==> src/rtl/rom_image_loader.sv <==
// rom_image_loader: sweeps the boot ROM, packs bytes into words, writes memory.
// Optional byte checksum enabled by defining ROM_LOADER_CHECKSUM_EN.
module rom_image_loader #(
  parameter logic [31:0] BASE_ADDRESS = 32'h0000_0000,
  parameter int unsigned MAX_BYTES    = 65536
) (
  input  logic        clock,
  input  logic        reset,
  input  logic        start,
  output logic [31:0] rom_address,
  input  logic [7:0]  rom_byte,
  input  logic        rom_done,
  output logic        mem_write_valid,
  input  logic        mem_write_ready,
  output logic [31:0] mem_write_address,
  output logic [31:0] mem_write_data,
  output logic        cpu_reset,
  output logic        load_complete,
  output logic        load_error,
  output logic [31:0] checksum
);

  typedef enum logic [1:0] {
    S_IDLE,
    S_FETCH,
    S_WRITE,
    S_DONE
  } state_t;

  localparam logic [31:0] LP_GUARD = 32'(MAX_BYTES - 1);

  state_t      r_state;
  state_t      w_state_next;
  logic [31:0] r_rom_address;
  logic [31:0] r_buf;
  logic        r_last;
  logic        r_err;

  logic [1:0]  w_lane;
  logic        w_guard;
  logic        w_close;
  logic        w_begin;
  logic [31:0] w_buf_fill;

  assign w_lane  = r_rom_address[1:0];
  assign w_guard = (r_rom_address == LP_GUARD);
  assign w_close = (w_lane == 2'd3) || rom_done || w_guard;
  assign w_begin = start &&
                   ((r_state == S_IDLE) || (r_state == S_DONE));

  // Merge the current ROM byte into its lane of the word buffer.
  always_comb begin
    w_buf_fill = r_buf;
    w_buf_fill[8*w_lane +: 8] = rom_byte;
  end

  // State register.
  always_ff @(posedge clock) begin
    if (reset) begin
      r_state <= S_IDLE;
    end else begin
      r_state <= w_state_next;
    end
  end

  // Next-state and state-decoded outputs.
  always_comb begin
    w_state_next    = r_state;
    mem_write_valid = 1'b0;
    cpu_reset       = 1'b1;
    load_complete   = 1'b0;
    load_error      = 1'b0;
    unique case (r_state)
      S_IDLE: begin
        if (start) begin
          w_state_next = S_FETCH;
        end
      end
      S_FETCH: begin
        if (w_close) begin
          w_state_next = S_WRITE;
        end
      end
      S_WRITE: begin
        mem_write_valid = 1'b1;
        if (mem_write_ready) begin
          w_state_next = r_last ? S_DONE : S_FETCH;
        end
      end
      S_DONE: begin
        cpu_reset     = 1'b0;
        load_complete = 1'b1;
        load_error    = r_err;
        if (start) begin
          w_state_next = S_FETCH;
          cpu_reset    = 1'b0;
        end
      end
      default: begin
        w_state_next = S_IDLE;
      end
    endcase
  end

  // Address sweep, word packing and end-of-image bookkeeping.
  always_ff @(posedge clock) begin
    if (reset) begin
      r_rom_address <= '0;
      r_buf         <= '0;
      r_last        <= 1'b0;
      r_err         <= 1'b0;
    end else begin
      unique case (r_state)
        S_IDLE, S_DONE: begin
          if (start) begin
            r_rom_address <= '0;
            r_buf         <= '0;
            r_last        <= 1'b0;
            r_err         <= 1'b0;
          end
        end
        S_FETCH: begin
          r_buf <= w_buf_fill;
          if (w_close) begin
            r_last <= rom_done || w_guard;
            r_err  <= w_guard && !rom_done;
          end else begin
            r_rom_address <= r_rom_address + 32'd1;
          end
        end
        S_WRITE: begin
          if (mem_write_ready && !r_last) begin
            r_rom_address <= r_rom_address + 32'd1;
            r_buf         <= '0;
          end
        end
        default: begin
        end
      endcase
    end
  end

  assign rom_address       = r_rom_address;
  assign mem_write_address = BASE_ADDRESS +
                             {r_rom_address[31:2], 2'b00};
  assign mem_write_data    = r_buf;

`ifdef ROM_LOADER_CHECKSUM_EN
  logic [31:0] r_checksum;

  // Running modulo-2^32 sum of every byte taken from the ROM.
  always_ff @(posedge clock) begin
    if (reset) begin
      r_checksum <= '0;
    end else if (w_begin) begin
      r_checksum <= '0;
    end else if (r_state == S_FETCH) begin
      r_checksum <= r_checksum + {24'd0, rom_byte};
    end
  end

  assign checksum = r_checksum;
`else
  logic w_unused_begin;

  assign w_unused_begin = w_begin;
  assign checksum       = 32'd0;
`endif

endmodule
==> config.mk <==
export PLATFORM = asap7
export DESIGN_NAME = rom_image_loader
export DESIGN_NICKNAME = d
export VERILOG_FILES = /design/src/rtl/rom_image_loader.sv
export SDC_FILE = /design/constraint.sdc
export NUM_CORES = 1
export LEC_CHECK = 0
export BUFFER_PORTS_ARGS = -buffer_cell BUFx2_ASAP7_75t_R
export CAP_MARGIN = 10
export CORE_ASPECT_RATIO = 1.1
export CORE_UTILIZATION = 30
export CORNER = BC
export CTS_CLUSTER_DIAMETER = 30
export DETAILED_ROUTE_END_ITERATION = 10
export GPL_ROUTABILITY_DRIVEN = 0
export PLACE_DENSITY = 0.52
export SYNTH_ARGS = -nofsm -noshare
export SYNTH_HDL_FRONTEND = slang
export SYNTH_SLANG_ARGS = --single-unit
export TNS_END_PERCENT = 5
==> constraint.sdc <==
# times in ps, capacitances in fF
create_clock -name clock -period 520 [get_ports clock]
set_clock_uncertainty 5 [all_clocks]
set_input_delay 52 -clock clock [delete_from_list [all_inputs] [get_ports clock]]
set_output_delay 52 -clock clock [all_outputs]
set_load 2 [all_outputs]
# After elaboration in Yosys (flattened, before gate mapping)
# Cells that the tools add are included.
op_classes:
  n_addsub: 2
  n_eq_ne: 10
  n_shift: 2
  n_mux: 21
  n_reduce_logical: 14
ops:
  columns: ["cell", "n"]
  rows:
  - ["case mux 32 bit (3 select lines)", 2]
  - ["2-to-1 mux 32 bit", 4]
  - ["negation 5 -> 34 bit", 1]
  - ["variable shift 8 x 34 -> 32 bit (first input constant)", 1]
  - ["variable part select 8 x 34 -> 32 bit", 1]
  - ["adder 32 x 1 -> 32 bit (second input constant)", 1]
  - ["bitwise mux 32 bit", 1]
  - ["equality test 32 x 16 -> 1 bit (second input constant)", 1]
  - ["AND reduction 3 bit", 3]
  - ["2-to-1 mux 2 bit", 4]
  - ["!= test 2 bit (second input constant)", 4]
  - ["2-to-1 mux 1 bit", 7]
  - ["equality test 2 bit (second input constant)", 3]
  - ["case mux 2 bit (3 select lines)", 1]
  - ["case mux 1 bit (2 select lines)", 2]
  - ["logical OR 1 bit", 3]
  - ["equality test 2 x 1 -> 1 bit (second input constant)", 1]
  - ["logical AND 1 bit", 2]
  - ["logical NOT 1 bit", 2]
  - ["logical NOT 2 bit", 1]
  - ["!= test 2 x 1 -> 1 bit (second input constant)", 1]
  - ["AND reduction 2 bit", 1]
  - ["nonzero test 2 bit", 1]
  - ["OR reduction 2 bit", 1]
word_totals:
  register_bits: 68
  input_bits: 13
  out_inout_bits: 132
  wordCells: 54

# Depth between registers and ports, before layout
# Gate-level depths: netlist (run 1).
logic_depth:
  depth_word: 5
  ltp_mapped: 9
  ltp_nobuf: 5

# Worst setup path before layout (run 1)
# Ideal clock, no wire load.
synth_timing:
  path_kind: "input port to flip-flop"
  from: "input start"
  to: "register r_rom_address[30], in the netlist rom_address[30]"
  setup_time_ps: 14.4
  t_arrival_ps: 228.9
  required_ps: 500.6
  slack_ps: 271.7
  cell_stages: 9
  path_cell_list: "BUFx2 NOR2x1 OR2x2 BUFx2 AO21x1 BUFx2 BUFx3 OR5x1 AOI21x1"
synth_via:
  elab_chain_len: 2
synth_lines:
  columns: ["element", "line_no", "rtl"]
  rows:
  - ["start, declared", "9", "input logic start,"]
  - ["!= test 2 x 1 -> 1 bit (no source line)", null, null]
  - ["AND reduction 3 bit (no source line)", null, null]
  - ["end signal, assigned", "128", "r_rom_address <= r_rom_address + 32'd1;"]
  - ["end signal, assigned", "133", "r_rom_address <= r_rom_address + 32'd1;"]
  - ["end, declared", "34", "logic [31:0] r_rom_address;"]
# No other way between the ends.
# A chain may end at the register's enable or synchronous reset.

# Worst setup path after layout (run 1)
layout_timing:
  from: "register r_state[1]"
  to: "register r_rom_address[26], in the netlist rom_address[26]"
layout_via:
  elab_chain_len: 4
  word_cells_on_any_way: 10
  cone_classes: "6 x eq/ne; 1 x mux; 3 x reduce/logical"
layout_lines:
  columns: ["element", "line_no", "rtl"]
  rows:
  - ["start, declared", "32", "state_t r_state;"]
  - ["start signal, assigned", "62", "r_state <= w_state_next;"]
  - ["equality test 2 bit / logical NOT 2 bit (equally long branches)", "113", "unique case (r_state)"]
  - ["OR reduction 2 bit (no source line)", null, null]
  - ["!= test 2 x 1 -> 1 bit (no source line)", null, null]
  - ["AND reduction 3 bit (no source line)", null, null]
# Several ways; a longest one is shown, not always the timed one.

==> out/results.ini, run 1 <==
[yosys]
synthTopCellsByArea = DFFHQNx1 34%, BUFx2 11%, OAI22x1 8.3%
synth-compound-area-share_pct = 21.0
yosysTopAreaCell = DFFHQNx1
synth.avg_cell_area_sq_um = 0.117
yosys.area_share.simple_pct = 26.2
synth_xor_area_share_pct = 0.829
yosys_warnings = 1
synth_cells = 496
synth-seq-cells = 68
synth_top_cell_area_share_pct = 34.2
yosysSeqAreaShare_pct = 34.2
synth_area_sq_um = 58.0
yosys.cell_types.count = 30
synth_adder_area_share_pct = 0
synth_comb_area_leader = simple AND/OR/NAND/NOR gates

[detailed_routing]
wl_um = 1390
first_iter_violations = 93
wl_per_cell_um = 2.07
drc = 0
ant_nets = 0
dr.pass1.iters = 3
dr_total_vias = 4323
viasPerCell = 6.44

[sta]
fin_setup_tns_ps = 0
finalSetupViolCount = 0
fin_crit_ps = 287
timing.final.max_slew_violations = 0
rsz0062_at_grt = false
max_slew_margin_pct = 47.8
finalCritPeriodShare_pct = 55.1
worst_pin_slew_ps = 167
setup_ws_ps = 233
hold_viol_final = 0
max_freq_mhz = 3490

[die]
die_h_um = 16.6
rows = 53
die-area_sq_um = 253
die_w_um = 15.3
core_sq_um = 189
initial_core_util_pct = 30.6
io_pins = 145

[final_layout]
nFillCells = 963
drive_above_1_share_pct = 35.4
syn_to_final_growth_pct = 14.8
multi_input_area_sq_um = 27.9
seq_area_sq_um = 19.8
instances_no_fill = 671
diodes = 0
fin_util_pct = 35.2
finalNetCount = 573

[status]
status = finished clean

[clock_network]
cts_root_buf = BUFx4
h-tree-depth = 3
postCtsSetupRepairBufs = 0
ctsHoldBuffers = 0
cts.repair.resized = 0
clk_pin_slew_ps = 19
cts_inserted_buffers = 9
clk_path_buf_depth = 2
cts.sinks = 68
clk_latency_ps = 48
cts_tree = built

[grt]
grt_max_degree = 35
m4_usage_pct = 3.47
busiest_layer = M2
gr-total-overflow = 0
grtUsagem3_pct = 11.7
grt_usage_pct = 6.57
grt_pass1_wl_um = 2100
grt_pass1_vias = 4061
use_m2_pct = 14.9

[flow_run]
max_cap_viol_count = 0

[worst_setup_path]
crit_chain = NOR2x1 > OR2x2 > AO21x1 > OR5x1 > AOI21x1
path_max_fanout = 29
cp_slowest_stage_delay_ps = 75
cp-start-kind = register
path_class = reg -> reg
crit_arrival_ps = 319
cp_data_required_time_ps = 552
critPathCaptureType = register
critPathSlowestCell = AO21x1

[place]
dp_hpwl_um = 1060
portBuffers = 110
dp_slack_ps = 237
dp.cells = 655

[min_path]
hold_path_class = in -> reg

[power]
p_leak_nw = 40.0
p_per_area_nw_per_um2 = 7580
power.total_uw = 505
vdd_ir_drop_max_v = 0.00170

cells by family (layout without fill, tap and decap cells):
| kind of cell | Yosys count | after routing |
|---|---|---|
| AOI/OAI and AO/OA | 93 | 93 |
| buffers and inverters | 169 | 205 |
| DFF | 68 | 68 |
| other | 1 | 34 |
| xor gates and xnor gates | 3 | 3 |
| and+or+nand+nor | 162 | 162 |
layout by cell type (no fill, tap or decap), drive strengths merged:
cell / instances
AOI22: 4
NOR3: 4
OR5: 9
BUF: 124
OAI22: 33
AND2: 42
NAND2: 17
OR2: 8
AOI211: 3
TIELO: 34
DFFHQN: 68
AND4: 4
INV: 81
AOI21: 9
OR3: 19
AO31: 5
AND3: 21
OA21: 5
AO21: 23
OR4: 17
AO211: 2
NOR2: 17
OAI21: 2
AND5: 4
OA211: 7
XNOR2: 3
critical path, delay by kind of cell (launching register included):
kind / cells / cell delay, ps
flops: 1 / 74
compound gates: 2 / 85
simple gates: 3 / 108
stage by stage:
step                      hold slack, ps  area, sq um
after floorplan                     32.6         59.5
after global placement              34.4         63.7
after detailed placement            34.4         64.0
after CTS                           12.8         66.6
after global routing                12.3         66.6
final                               14.4         66.6
Yosys cell counts, drive strengths merged:
master	number
OR5	9
XNOR2	3
AO211	2
OR4	17
NOR2	17
AND4	4
AOI21	9
AO21	23
BUF	91
INV	78
AND5	4
OAI22	33
OAI21	2
AO31	5
AOI22	4
AOI211	3
OA21	5
OR3	19
OA211	7
NAND2	17
DFFHQN	68
OR2	8
NOR3	4
AND2	42
AND3	21
TIELO	1
final timing paths:
| kind | startpoint | endpoint | slack, ps | cells after the start |
|---|---|---|---|---|
| max | r_state[1]$_SDFFE_PP0P_ | rom_address[26]$_SDFFE_PP0P_ | 233 | 5 |
| min | reset | rom_address[0]$_SDFFE_PP0P_ | 14 | 2 |
| max reg2reg | r_state[1]$_SDFFE_PP0P_ | rom_address[26]$_SDFFE_PP0P_ | 233 | 5 |
| min reg2reg | rom_address[6]$_SDFFE_PP0P_ | rom_address[6]$_SDFFE_PP0P_ | 34 | 1 |
metal layers:
layer / wire length, um / up-vias
M7: 0 / -
M6: 0 / 0
M5: 60 / 0
M4: 170 / 82
M3: 623 / 310
M2: 538 / 2244
M1: - / 1687
where the power goes:
group / switching, mW / internal (mW)
registers: 0.00606 / 0.203
logic: 0.0635 / 0.0240
clock network: 0.0853 / 0.123
state kept, by name, indices dropped and copies added, names as in the netlist:
register and cells:
mem_write_data 32, rom_address 32, r_state 2, r_err 1, r_last 1
layout make-up:
class / count / area share (%)
sequential: 68 / 29.8
inverter: 78 / 5.12
tap: 106 / 4.64
clock inverter: 3 / 0.504
tie: 34 / 2.23
multi-input combinational: 258 / 41.9
timing repair buffer: 111 / 12.4
clock buffer: 13 / 3.39
Power figures use the tool's default switching activity.
==> run 2, diff against run 1 <==
--- a/config.mk
+++ b/config.mk
@@ -13,7 +13,7 @@
 export CTS_CLUSTER_DIAMETER = 30
 export DETAILED_ROUTE_END_ITERATION = 10
 export GPL_ROUTABILITY_DRIVEN = 0
-export PLACE_DENSITY = 0.52
+export PLACE_DENSITY = 0.54
 export SYNTH_ARGS = -nofsm -noshare
 export SYNTH_HDL_FRONTEND = slang
 export SYNTH_SLANG_ARGS = --single-unit
==> constraint.sdc (replaced) <==
# times in ps, capacitances in fF
create_clock -name clock -period 240 [get_ports clock]
set_clock_uncertainty 5 [all_clocks]
set_input_delay 24 -clock clock [delete_from_list [all_inputs] [get_ports clock]]
set_output_delay 24 -clock clock [all_outputs]
set_load 2 [all_outputs]
==> run 2 against run 1 <==
  * Maximum frequency up 29%
  * Core utilization rose by 1.0 points
  * Sequential share of layout area down 0.82 points
  * Die area stayed put
  * Design area grew 2.8%
  * Sequential cell count stayed put
  * Non-clock buffer count increased by 28
  * Worst setup slack worse by 220 ps
  * Register-to-register slack worse by 220 ps
  * Critical endpoint is now rom_address[29]$_SDFFE_PP0P_
  * Largest cell class unchanged
  * Highest routed layer unchanged
==> out/results.ini, run 2 (synthesized netlist as in run 1, its figures left out) <==
[status]
status = finished clean  ; unchanged

[die]
die_w_um = 15.3  ; unchanged
core_sq_um = 189  ; unchanged
die_h_um = 16.6  ; unchanged
rows = 53  ; unchanged
initial_core_util_pct = 30.6  ; unchanged
io_pins = 145  ; unchanged
die-area_sq_um = 253  ; unchanged

[final_layout]
diodes = 0  ; unchanged
drive_above_1_share_pct = 38.4  ; was 35.4%
finalNetCount = 601  ; was 573
nFillCells = 956  ; was 963
mostFrequentLayoutCells = 114 x BUFx2, 78 x INVx1, 68 x DFFHQNx1  ; was 110 x BUFx2, 78 x INVx1, 68 x DFFHQNx1
syn_to_final_growth_pct = 18.0  ; was 14.8%
final_common_cell = BUFx2  ; unchanged

[clock_network]
clk_path_buf_depth = 2  ; unchanged
cts_inserted_buffers = 9  ; unchanged
clk_pin_slew_ps = 17  ; was 19 ps
h-tree-depth = 3  ; unchanged
cts_root_buf = BUFx4  ; unchanged
cts_tree = built  ; unchanged
cts.sinks = 68  ; unchanged
clk_latency_ps = 48  ; about the same

[power]
p_leak_nw = 42.8  ; was 40.0 nW
swShare_pct = 30.0  ; was 30.7%
vdd_ir_drop_max_v = 0.00371  ; was 0.00170 V
power.total_mw = 1.04  ; was 505 uW
p_int_uw = 730  ; was 350 uW
p_seq_share_pct = 42.8  ; was 41.3%
p_clk_share_pct = 37.2  ; was 41.3%
power_frac_comb_pct = 20.0  ; was 17.4%
power_switching_uw = 313  ; was 155 uW
p_per_area_nw_per_um2 = 15200  ; was 7580 nW/um^2

[detailed_routing]
dr_total_vias = 4317  ; was 4,323
viasPerCell = 6.18  ; was 6.44
wl_um = 1380  ; was 1390 um
routed-wl-m3_um = 662  ; was 623 um
drc = 0  ; unchanged
wl_per_cell_um = 1.98  ; was 2.07 um
wl_m4_um = 157  ; was 170 um
first_iter_violations = 75  ; was 93
wl_m2_um = 504  ; was 538 um
ant_nets = 0  ; unchanged
dr.pass1.iters = 4  ; was 3

[grt]
grt_usage_pct = 6.62  ; was 6.57%
gr-total-overflow = 0  ; unchanged
grt_pass1_wl_um = 2150  ; was 2100 um
grt_pass1_vias = 4307  ; was 4,061
grt_max_degree = 34  ; was 35

[sta]
timing.final.max_slew_violations = 0  ; unchanged
rsz0062_at_grt = false  ; unchanged
fin_setup_tns_ps = 0  ; unchanged
hold_viol_final = 0  ; unchanged
max_freq_mhz = 4500  ; was 3490 MHz
fin_crit_ps = 222  ; was 287 ps
finalCritPeriodShare_pct = 92.7  ; was 55.1%
max_slew_margin_pct = 75.3  ; was 47.8%
worst_pin_slew_ps = 79.0  ; was 167 ps
finalSetupViolCount = 0  ; unchanged

[worst_setup_path]
reg2reg_depth = 5  ; unchanged
startpoint = rom_address[2]$_SDFFE_PP0P_  ; was r_state[1]$_SDFFE_PP0P_
cp_data_required_time_ps = 279  ; was 552 ps
cp_slowest_stage_delay_ps = 51  ; was 75 ps
crit_chain = OR4x1 > OR4x1 > OR5x1 > OA211x2 > AO21x2  ; was NOR2x1 > OR2x2 > AO21x1 > OR5x1 > AOI21x1
critPathCaptureType = register  ; unchanged
reg2reg_slack_ps = 18  ; was 233 ps
reg2reg_from = rom_address[2]$_SDFFE_PP0P_  ; was r_state[1]$_SDFFE_PP0P_
path_class = reg -> reg  ; unchanged
cp-start-kind = register  ; unchanged
r2r_end = rom_address[29]$_SDFFE_PP0P_  ; was rom_address[26]$_SDFFE_PP0P_
path_max_fanout = 10  ; was 29
endpoint = rom_address[29]$_SDFFE_PP0P_  ; was rom_address[26]$_SDFFE_PP0P_
critPathSlowestCell = OR4x1  ; was AO21x1
cp_common_cell = OR4x1
crit_arrival_ps = 262  ; was 319 ps

[min_path]
hold_path_class = in -> reg  ; unchanged

[place]
portBuffers = 110  ; unchanged
dp_hpwl_um = 1080  ; was 1060 um

[flow_run]
max_cap_viol_count = 0  ; unchanged

[run 2: per-stage QoR]
| step | utilization [%] | cells | worst slack (ps) | cell area, sq um | hold WS [ps] |
|---|---|---|---|---|---|
| 6_report | 36.2 | 699 | 17.6 | 68.5 | 4.48 |
| 5_1_grt | 36.2 | 699 | 12.1 | 68.5 | 2.24 |
| 4_1_cts | 36.2 | 699 | 18.8 | 68.5 | 2.40 |
| 3_5_place_dp | 34.9 | 680 | 17.0 | 66.0 | 33.9 |
| 3_3_place_gp | 34.9 | 680 | 19.4 | 66.0 | 33.4 |
| 2_1_floorplan | - | 529 | -0.198 | 59.5 | 25.9 |
[run 2: final cells by class]
class	count	area [sq um]	area share, %
multi-input combinational	258	27.9	40.7
sequential	68	19.8	29.0
timing repair buffer	139	10.6	15.4
inverter	78	3.41	4.98
tap	106	3.09	4.51
clock buffer	15	2.13	3.11
tie	34	1.49	2.17
clock inverter	1	0.0729	0.106
[run 2: routing by layer]
layer  part of all wire, %  global-route usage (%)  vias to the layer above
M1                       -                       -                     1743
M2                      36                    13.3                     2220
M3                      48                    13.2                      276
M4                      11                    3.84                       78
M5                     4.2                    2.02                        0
M6                       0                       0                        0
M7                       0                       0                        -
[run 2: power groups by stage]
stage	Sequential, mW	Combinational [mW]	Clock (mW)
CTS	0.447	0.209	0.392
floorplan	0.461	0.186	0
global route	0.446	0.219	0.404
detailed placement	0.462	0.207	0
global placement	0.462	0.206	0
finish	0.446	0.208	0.388
[run 2: worst min path at each step]
stage	start	endpoint	slack [ps]	cells past startpoint
5_1_grt	rom_done	r_err$_SDFFE_PP0P_	2	4
2_1_floorplan	rom_done	r_err$_SDFFE_PP0P_	26	2
3_3_place_gp	rom_address[6]$_SDFFE_PP0P_	rom_address[6]$_SDFFE_PP0P_	33	1
4_1_cts	rom_done	r_err$_SDFFE_PP0P_	2	4
3_5_place_dp	rom_address[6]$_SDFFE_PP0P_	rom_address[6]$_SDFFE_PP0P_	34	1
6_report	rom_done	r_err$_SDFFE_PP0P_	4	4
[run 2: critical path: cells and delay by family, from the launching register on]
family | cells | cell delay, ps
AOI/OAI and AO/OA | 2 | 43
DFF | 1 | 44
and+or+nand+nor | 3 | 126
[run 2: what timing repair did]
item                                    in CTS  in global routing
hold endpoints to repair                     4                  0
endpoints found under the setup margin       0                  0
setup buffers                                0                  0
hold buffers                                 3                  0
gates resized for setup                      0                  0
==> run 3, diff against run 2 <==
--- a/config.mk
+++ b/config.mk
@@ -5,7 +5,8 @@
 export SDC_FILE = /design/constraint.sdc
 export NUM_CORES = 1
 export LEC_CHECK = 0
-export BUFFER_PORTS_ARGS = -buffer_cell BUFx2_ASAP7_75t_R
+export ABC_AREA = 1
+export BUFFER_PORTS_ARGS = -buffer_cell BUFx4_ASAP7_75t_R
 export CAP_MARGIN = 10
 export CORE_ASPECT_RATIO = 1.1
 export CORE_UTILIZATION = 30
@@ -13,7 +14,8 @@
 export CTS_CLUSTER_DIAMETER = 30
 export DETAILED_ROUTE_END_ITERATION = 10
 export GPL_ROUTABILITY_DRIVEN = 0
-export PLACE_DENSITY = 0.54
+export PLACE_DENSITY = 0.52
+export SLEW_MARGIN = 20
 export SYNTH_ARGS = -nofsm -noshare
 export SYNTH_HDL_FRONTEND = slang
 export SYNTH_SLANG_ARGS = --single-unit
==> run 3 against run 2 <==
  * Maximum frequency decreased by 4.0%
  * Area after synthesis is 22% higher
  * Clock power fell by 5.4%
  * Design area up 21%
  * Via count is 19% higher
  * Sequential power grew 13%
  * Final cell count increased by 19%
  * Die area increased by 19%
  * Critical path depth rose by 2
  * Critical endpoint is now rom_address[27]$_SDFFE_PP0P_
  * Largest power group is now combinational cells
==> out/results.ini, run 3 <==
[power]
power.total_mw = 1.61  ; was 1.04 mW
p_leak_nw = 50.3  ; was 42.8 nW
p_per_area_nw_per_um2 = 19500  ; was 15,200 nW/um^2
vdd_ir_drop_max_v = 0.00602  ; was 0.00371 V

[final_layout]
fin_util_pct = 35.7  ; was 36.2%
finalNetCount = 720  ; was 601
drive_above_1_share_pct = 23.7  ; was 38.4%
diodes = 0  ; unchanged
final_common_cell = BUFx4  ; was BUFx2
final_area_sq_um = 82.9  ; was 68.5 sq um
syn_to_final_growth_pct = 17.1  ; was 18.0%
mostFrequentLayoutCells = 119 x BUFx4, 100 x INVx1, 80 x NAND2x1  ; was 114 x BUFx2, 78 x INVx1, 68 x DFFHQNx1
instances_no_fill = 830  ; was 699

[detailed_routing]
ant_nets = 0  ; unchanged
routed.top_layer = M5  ; unchanged
wl_m4_um = 113  ; was 157 um
dr.pass1.iters = 4  ; unchanged
dr_total_vias = 5152  ; was 4,317
wl_um = 1610  ; was 1380 um
routed-wl-m3_um = 773  ; was 662 um
drc = 0  ; unchanged
first_iter_violations = 70  ; was 75
wl_per_cell_um = 1.94  ; was 1.98 um
viasPerCell = 6.21  ; was 6.18
wl_m2_um = 650  ; was 504 um

[yosys]
async_reset_ff_share_pct = 0  ; unchanged
yosysTopAreaCell = DFFHQNx1  ; unchanged
synth_top_cell_area_share_pct = 28.0  ; was 34.2%
yosys.cell_types.count = 25  ; was 30
yosys_warnings = 1  ; unchanged
synth_cells = 642  ; was 496
ys_top_cells_by_count = 100 x INVx1, 95 x BUFx2, 80 x NAND2x1, 78 x NOR2x1, 68 x DFFHQNx1  ; was 84 x BUFx2, 78 x INVx1, 68 x DFFHQNx1, 41 x AND2x2, 33 x OAI22x1
synth-seq-cells = 68  ; unchanged
synthTopCellsByArea = DFFHQNx1 28%, NAND2x1 9.9%, BUFx2 9.8%  ; was DFFHQNx1 34%, BUFx2 11%, OAI22x1 8.3%
synth_area_sq_um = 70.8  ; was 58.0 sq um
yosysMostFrequentCell = INVx1  ; was BUFx2
synth.avg_cell_area_sq_um = 0.110  ; was 0.117 sq um
yosysSeqAreaShare_pct = 28.0  ; was 34.2%
synth-main-ff-cell = DFFHQNx1  ; unchanged

[grt]
grt_pass1_vias = 4989  ; was 4,307
grt_pass1_wl_um = 2510  ; was 2150 um
gr-total-overflow = 0  ; unchanged
grt_max_degree = 30  ; was 34
grt_usage_pct = 6.54  ; was 6.62%

[clock_network]
cts_root_buf = BUFx4  ; unchanged
clk_latency_ps = 49  ; was 48 ps
clk_path_buf_depth = 2  ; unchanged
cts_tree = built  ; unchanged
h-tree-depth = 3  ; unchanged
postCtsSetupRepairBufs = 0  ; unchanged
cts_inserted_buffers = 9  ; unchanged
clk_pin_slew_ps = 21  ; was 17 ps
cts.sinks = 68  ; unchanged

[worst_setup_path]
reg2reg_slack_ps = 8  ; was 18 ps
reg2reg_depth = 7  ; was 5
cp_slowest_stage_delay_ps = 57  ; was 51 ps
path_class = reg -> reg  ; unchanged
cp_common_cell = NAND2x1  ; was OR4x1
path_max_fanout = 19  ; was 10
crit_arrival_ps = 264  ; was 262 ps
cp-start-kind = register  ; unchanged
critPathCaptureType = register  ; unchanged
crit_chain = XOR2x2 > OAI21x1 > NOR3x1 > BUFx6f > NAND2x1 > NAND2x1 > AOI21x1  ; was OR4x1 > OR4x1 > OR5x1 > OA211x2 > AO21x2
cp_data_required_time_ps = 273  ; was 279 ps
critPathSlowestCell = DFFHQNx2  ; was OR4x1

[min_path]
hold_path_class = in -> reg  ; unchanged
hold_depth = 3  ; was 4

[sta]
fin_setup_tns_ps = 0  ; unchanged
timing.final.max_slew_violations = 0  ; unchanged
rsz0062_at_grt = true  ; was false
worst_pin_slew_ps = 84.0  ; was 79.0 ps
fin_crit_ps = 232  ; was 222 ps
finalCritPeriodShare_pct = 96.5  ; was 92.7%
finalSetupViolCount = 0  ; unchanged
hold_viol_final = 0  ; unchanged
max_slew_margin_pct = 73.8  ; was 75.3%
max_freq_mhz = 4320  ; was 4500 MHz
setup_ws_ps = 8.29  ; was 17.6 ps
holdWs_ps = 5.23  ; was 4.48 ps

[place]
dp_hpwl_um = 1290  ; was 1080 um
dp.cells = 811  ; was 680
post_dp_cell_area_sq_um = 80.2  ; was 66.0 sq um
dp_slack_ps = 8.73  ; was 17.0 ps
portBuffers = 110  ; unchanged

[die]
initial_core_util_pct = 30.5  ; was 30.6%
rows = 59  ; was 53
die_w_um = 16.6  ; was 15.3 um
core_sq_um = 232  ; was 189 sq um
die-area_sq_um = 301  ; was 253 sq um
io_pins = 145  ; unchanged
die_h_um = 18.1  ; was 16.6 um

[status]
status = finished clean  ; unchanged

[flow_run]
max_cap_viol_count = 0  ; unchanged

-- run 3: power by group --
group          switching, mW  internal, mW  total, mW
Sequential            0.0232         0.479      0.503
Clock                  0.201         0.166      0.367
Combinational          0.530         0.214      0.744
Total                  0.753         0.860       1.61
-- run 3: final timing paths --
| check | startpoint | endpoint |
|---|---|---|
| hold / removal | reset | mem_write_data[1]$_SDFFE_PP0P_ |
| setup / recovery | r_state[1]$_SDFFE_PP0P_ | rom_address[27]$_SDFFE_PP0P_ |
| setup reg to reg | r_state[1]$_SDFFE_PP0P_ | rom_address[27]$_SDFFE_PP0P_ |
| hold reg to reg | mem_write_data[5]$_SDFFE_PP0P_ | mem_write_data[5]$_SDFFE_PP0P_ |
-- run 3: cell type report --
type	instances	area, sq um
Fill cell	1153	149
Multi-Input combinational cell	367	38.4
Sequential cell	68	19.8
Timing Repair Buffer	125	12.8
Inverter	102	4.49
Tap cell	118	3.44
Tie cell	34	1.49
Clock buffer	10	1.36
Clock inverter	6	1.05
-- run 3: metal layers --
layer  vias up  GRT usage (%)
M1        2045              -
M3         248           12.9
M7           -              0
M4          88           2.36
M5           0           2.25
M2        2771           14.4
M6           0              0
-- run 3: logic make-up (layout without fill, tap and decap cells) --
family	Yosys count	count (layout)	share of synthesized area [%]
AO/OA/AOI/OAI	129	129	20.9
XOR/XNOR	4	4	0.906
buffers and inverters	206	243	17.6
flip-flops	68	68	28.0
other	1	34	0.0618
AND/OR/NAND/NOR	234	234	32.5
-- run 3: what timing repair did --
| item | 4_1_cts | 5_1_grt |
|---|---|---|
| hold buffers | 3 | 0 |
| endpoints found under the hold margin | 18 | 0 |
| endpoints found under the setup margin | 0 | 4 |
| gates resized for setup | 0 | 1 |
-- run 3: worst max-delay path, delay by kind of cell, from the launching register on --
kind	cells	cell delay, ps
DFF	1	57
buffers and inverters	1	27
xor gates and xnor gates	1	32
AOI/OAI and AO/OA	2	32
and+or+nand+nor	3	54
